## config.mk

```make
export PLATFORM = asap7
export DESIGN_NAME = ahb_mem_bist
export DESIGN_NICKNAME = d
export VERILOG_FILES = /design/src/rtl/ahb_mem_bist.sv
export SDC_FILE = /design/constraint.sdc
export NUM_CORES = 1
export LEC_CHECK = 0
export CORE_MARGIN = 1
export CORE_UTILIZATION = 40
export CORNER = BC
export DETAILED_ROUTE_END_ITERATION = 16
export DONT_BUFFER_PORTS = 1
export HOLD_SLACK_MARGIN = 12.0
export PLACE_DENSITY = 0.65
export RECOVER_POWER = 25
export SLEW_MARGIN = 20
export SYNTH_ARGS = -nofsm -noshare
export SYNTH_HDL_FRONTEND = slang
export SYNTH_SLANG_ARGS = --single-unit
```

## constraint.sdc

```tcl
# times in ps, capacitances in fF
create_clock -name i_clk -period 340 [get_ports i_clk]
set_clock_uncertainty 5 [all_clocks]
set_input_delay 17 -clock i_clk [delete_from_list [all_inputs] [get_ports i_clk]]
set_output_delay 17 -clock i_clk [all_outputs]
set_load 1 [all_outputs]
```

## src/rtl/ahb_mem_bist.sv

```systemverilog
// AHB-Lite 64-bit memory BIST initiator: writes P(A) = {A ^ SEED, A} over a word window,
// reads it back, compares each word and reports pass/fail plus the first failing address.
module ahb_mem_bist #(
  parameter logic [31:0] BASE_ADDR = 32'h0000_0000,
  parameter int unsigned WORDS     = 4096,
  parameter logic [31:0] SEED      = 32'hA5A5_5A5A
) (
  input  logic        i_clk,
  input  logic        i_rst,
  input  logic        i_start,
  output logic        o_busy,
  output logic        o_done,
  output logic        o_pass,
  output logic        o_bus_err,
  output logic [31:0] o_err_addr,
  output logic [31:0] o_haddr,
  output logic [2:0]  o_hburst,
  output logic [2:0]  o_hsize,
  output logic [3:0]  o_hprot,
  output logic [1:0]  o_htrans,
  output logic [63:0] o_hwdata,
  output logic        o_hwrite,
  input  logic [63:0] i_hrdata,
  input  logic        i_hresp,
  input  logic        i_hready
);

  typedef enum logic [2:0] {S_IDLE, S_WR, S_WR_DRAIN, S_RD, S_RD_DRAIN, S_DONE} state_t;

  localparam logic [1:0]  HT_IDLE   = 2'b00;
  localparam logic [1:0]  HT_NONSEQ = 2'b10;
  localparam logic [20:0] WORDS_N   = 21'(WORDS);

  state_t      state;
  logic [20:0] addr_left;   // address phases still to issue in the current pass
  logic        dp_valid;    // a data phase is outstanding
  logic [31:0] dp_addr;
  logic        abort;       // bus error seen: stop issuing, drain, finish
  logic        mis;         // a read mismatch was seen; later read data is ignored
  logic        berr;
  logic        err_hit;     // o_err_addr already holds the first failure

  logic accept, dp_done, rd_phase, mismatch;

  function automatic logic [63:0] pattern(input logic [31:0] a);
    return {a ^ SEED, a};
  endfunction

  assign o_hburst = 3'b000;
  assign o_hsize  = 3'b011;
  assign o_hprot  = 4'b0011;

  always_comb begin
    accept   = (o_htrans == HT_NONSEQ) && i_hready;
    dp_done  = dp_valid && i_hready;
    rd_phase = (state == S_RD) || (state == S_RD_DRAIN);
    mismatch = dp_done && rd_phase && !mis && (i_hrdata != pattern(dp_addr));
  end

  // NOTE: all state and bus outputs update with non-blocking assignments so every
  // decision below sees the pre-edge values; later assignments deliberately override earlier ones.
  always_ff @(posedge i_clk or posedge i_rst) begin
    if (i_rst) begin
      state      <= S_IDLE;
      addr_left  <= '0;
      dp_valid   <= 1'b0;
      dp_addr    <= '0;
      abort      <= 1'b0;
      mis        <= 1'b0;
      berr       <= 1'b0;
      err_hit    <= 1'b0;
      o_busy     <= 1'b0;
      o_done     <= 1'b0;
      o_pass     <= 1'b0;
      o_bus_err  <= 1'b0;
      o_err_addr <= '0;
      o_htrans   <= HT_IDLE;
      o_haddr    <= '0;
      o_hwdata   <= '0;
      o_hwrite   <= 1'b0;
    end else begin
      case (state)
        S_IDLE, S_DONE: begin
          if (i_start) begin
            state      <= S_WR;
            o_busy     <= 1'b1;
            o_done     <= 1'b0;
            o_pass     <= 1'b0;
            o_bus_err  <= 1'b0;
            o_err_addr <= '0;
            abort      <= 1'b0;
            mis        <= 1'b0;
            berr       <= 1'b0;
            err_hit    <= 1'b0;
            dp_valid   <= 1'b0;
            o_htrans   <= HT_NONSEQ;
            o_haddr    <= BASE_ADDR;
            o_hwrite   <= 1'b1;
            addr_left  <= WORDS_N;
          end
        end
        default: begin
          if (dp_done) dp_valid <= 1'b0;

          // Accepted address moves into its data phase; the last one closes the pass.
          if (accept) begin
            dp_valid  <= 1'b1;
            dp_addr   <= o_haddr;
            o_haddr   <= o_haddr + 32'd8;
            addr_left <= addr_left - 21'd1;
            if (o_hwrite) o_hwdata <= pattern(o_haddr);
            if (addr_left == 21'd1) begin
              o_htrans <= HT_IDLE;
              state    <= o_hwrite ? S_WR_DRAIN : S_RD_DRAIN;
            end
          end

          // One idle turnaround cycle after the write pass before the first read.
          if (state == S_RD && o_htrans == HT_IDLE && !abort) o_htrans <= HT_NONSEQ;

          if (state == S_WR_DRAIN && dp_done && !i_hresp && !abort) begin
            state     <= S_RD;
            o_hwrite  <= 1'b0;
            o_haddr   <= BASE_ADDR;
            addr_left <= WORDS_N;
          end

          // ERROR response: cancel the pending address phase and finish after the drain.
          if (dp_valid && i_hresp) begin
            berr     <= 1'b1;
            abort    <= 1'b1;
            o_htrans <= HT_IDLE;
            if (!err_hit) begin
              err_hit    <= 1'b1;
              o_err_addr <= dp_addr;
            end
          end

          if (mismatch) begin
            mis      <= 1'b1;
            o_htrans <= HT_IDLE;
            state    <= S_RD_DRAIN;
            if (!err_hit) begin
              err_hit    <= 1'b1;
              o_err_addr <= dp_addr;
            end
          end

          if ((abort || state == S_RD_DRAIN) && !dp_valid) begin
            state     <= S_DONE;
            o_busy    <= 1'b0;
            o_done    <= 1'b1;
            o_pass    <= !(mis || berr);
            o_bus_err <= berr;
            o_htrans  <= HT_IDLE;
          end
        end
      endcase
    end
  end

endmodule

```

==> results.yml <==
worst_hold_path:
  hold_path.class: "in2async"
detailed_routing:
  drt_iter0_markers: 272
  dr.pass1.iters: 4
  wirelength_um: 3393
  drc: 0
  wl_per_cell_um: 2.651
  wl_m3_um: 1503
  num_vias: 9821
  wl_m4_um: 560
  wirelength_m2_um: 1216
  via_per_inst: 7.673
  ant_nets: 0
global_routing:
  grt_overflow: 0
  grt_use_total_pct: 9.746
  grt_pass1_vias: 8496
  grt_pass1_wl_um: 4957
  grt_max_degree: 72
final_layout:
  synthToLayoutAreaGrowth_pct: 12.01
  stdcell_area_um2: 151.5
  antenna_cells: 0
  num-fill-cells: 1721
  drive_gt1_share_pct: 26.00
  nets: 1202
floorplan:
  rows: 67
  pin_count: 214
  die_x_um: 20.39
  die_area_um2: 415.5
  core_um2: 331.2
  initial_utilization_pct: 40.83
  die_y_um: 20.39
cts:
  clk_path_buf_depth: 2
  clock_latency_ps: 64
  cts-root-buf: "BUFx4"
  clk_pin_slew_worst_paths_ps: 13
  post_cts_hold_buffer_count: 24
  cts_tree: "built"
  cts_resized: 0
  cts.sinks: 169
  cts_buffers: 17
  postCtsSetupBuffers: 0
  htree_levels: 4
run_status:
  status: "finished, final reports clean"
sta:
  rsz0062_at_grt: "no"
  worst_pin_slew_ps: 156.0
  maxClockFrequency_mhz: 3149
  period_share_pct: 93.40
  min_period_ps: 317.6
  hold_viol: 0
  finalSetupViolations: 0
  drv_slew: 0
  relSlewSlack_pct: 51.24
  tns_ps: 0
run:
  drv_cap: 0
yosys:
  synth.distinct_cells: 36
  syn_area_um2: 135.2
  synth_seq_cells: 169
  synth_flop_cell: "DFFASRHQNx1"
  synthArstFlopShare_pct: 100.0
  netlist_instances: 951
  synth-seq-area-share_pct: 47.38
  ys_warn_count: 1
  syn_avg_cell_area_um2: 0.1422
critical_path:
  crit_required_ps: 383
  crit_fanout: 34
  crit_arrival_ps: 361
  r2r_slack_ps: 22
  cp-end-kind: "flip-flop"
  ff2ff_path_depth: 9
  crit_type: "reg2reg"
  reg2reg_to: "o_err_addr[26]"
  critPathLaunchType: "flip-flop"
  r2r_start: "dp_addr[18]"
power:
  leakage_nw: 71.95
  power-per-cell-area_nw_per_um2: 24910
  power.total_mw: 3.772
  peakVddDrop_mv: 7.230
placed_design:
  place.gp.congestion: 0.6241
  hpwl_um: 2514
  post_dp_cell_area_um2: 144.4
  io_buffers: 0
cell usage in the layout (no fill, tap or decap), drive strengths merged, types with 17 or more instances in the layout:
cell type  netlist  final
OA21           114    114
OR4             22     22
INV            155    164
DFFASRHQN      169    169
NOR2            17     17
AOI221          21     21
TIEHI            1    173
OR3             72     72
AND3            41     41
NAND2           47     47
AO21            39     39
AND2            25     25
XNOR2           27     27
BUF             83     83
worst max-delay path by stage:
stage	slack (ps)	cells past startpoint	from	endpoint
2_1_floorplan	0.1	1	i_rst	addr_left[0]
3_3_place_gp	37	8	o_haddr[4]	o_haddr[28]
3_5_place_dp	32	9	dp_addr[18]	o_err_addr[29]
4_1_cts	28	9	dp_addr[18]	o_err_addr[27]
5_1_grt	17	9	dp_addr[18]	o_err_addr[26]
6_report	22	9	dp_addr[18]	o_err_addr[26]
Yosys cell counts, types with 2 or more instances:
master       count  area (µm²)
AOI21x1          5      0.5832
XNOR2x2         26       4.170
AO32x1           7      0.8165
DFFASRHQNx1    169       64.06
OR5x1            4      0.4666
AO21x1          39       3.412
INVx1          155       6.780
AND2x2          25       2.187
BUFx2           82       5.978
OA21x2         114       11.63
XOR2x2          11       1.764
AND3x1          40       3.499
NOR2x1          17       1.487
OR2x2           14       1.225
OA211x2         12       1.400
OR3x1           72       6.299
AND4x1          16       1.633
OAI21x1         13       1.516
AO221x1          6      0.8748
AOI211x1         2      0.3499
AO22x1           6      0.7873
OAI22x1         16       2.333
AOI221x1        21       4.287
OR4x1           21       2.143
NAND2x1         47       4.112
power breakdown:
group          switching, mW  total (mW)  internal (mW)  leakage (nW)
sequential             0.240        1.25           1.01          18.9
combinational          0.943        1.87          0.925          48.5
clock                  0.299       0.652          0.353          4.47
through the flow:
step / cells / hold WS, ps / setup slack [ps] / util (%)
finish: 1280 / 15.63 / 22.43 / 45.74
global route: 1280 / 13.39 / 16.89 / 45.74
CTS: 1276 / 12.61 / 27.95 / 45.63
detailed placement: 1220 / 23.68 / 31.61 / 43.60
global placement: 1220 / 23.44 / 37.35 / 43.60
floorplan: 1137 / 22.39 / 0.1003 / -
state kept, by name, summed over array words and instances, names as in the netlist:
signal / cells
mis: 1
o_haddr: 29
addr_left: 21
err_hit: 1
o_bus_err: 1
o_hwdata: 45
o_pass: 1
o_busy: 1
dp_valid: 1
o_htrans: 1
o_done: 1
o_hwrite: 1
o_err_addr: 32
dp_addr: 29
state: 3
berr: 1
metal layers:
| metal | global-route usage [%] | vias up | part of all wire, % |
|---|---|---|---|
| M7 | 0 | - | 0 |
| M6 | 0 | 0 | 0 |
| M5 | 2.528 | 2 | 3.3 |
| M4 | 4.298 | 133 | 17 |
| M3 | 17.75 | 882 | 44 |
| M2 | 23.68 | 5449 | 36 |
| M1 | - | 3355 | - |
logic make-up (layout without fill, tap and decap cells):
logic type	count (synthesis)	after routing	synth area share, %
simple gates	261	261	17.53
compound gates	243	243	21.00
buf+inv	238	247	9.500
flops	169	169	47.38
xor+xnor	38	38	4.518
other cells	2	188	0.06470
area by class of cell:
| class | instances | area, µm² | area share, % |
|---|---|---|---|
| sequential | 169 | 64.06 | 42.30 |
| multi-input combinational | 542 | 58.22 | 38.44 |
| tie | 188 | 8.223 | 5.429 |
| inverter | 155 | 6.780 | 4.476 |
| timing repair buffer | 60 | 5.278 | 3.485 |
| clock buffer | 23 | 4.214 | 2.782 |
| tap | 134 | 3.907 | 2.580 |
| clock inverter | 9 | 0.7727 | 0.5102 |
critical path, stage by stage (launching register included):
cell and delay [ps]:
DFFASRHQNx1 56, XNOR2x2 31, OR4x1 27, OR4x1 27, OR4x1 24, OR5x1 37, AOI21x1 16, BUFx3 39
AND3x1 22, OR3x1 12
(Power assumes the default switching activity.)
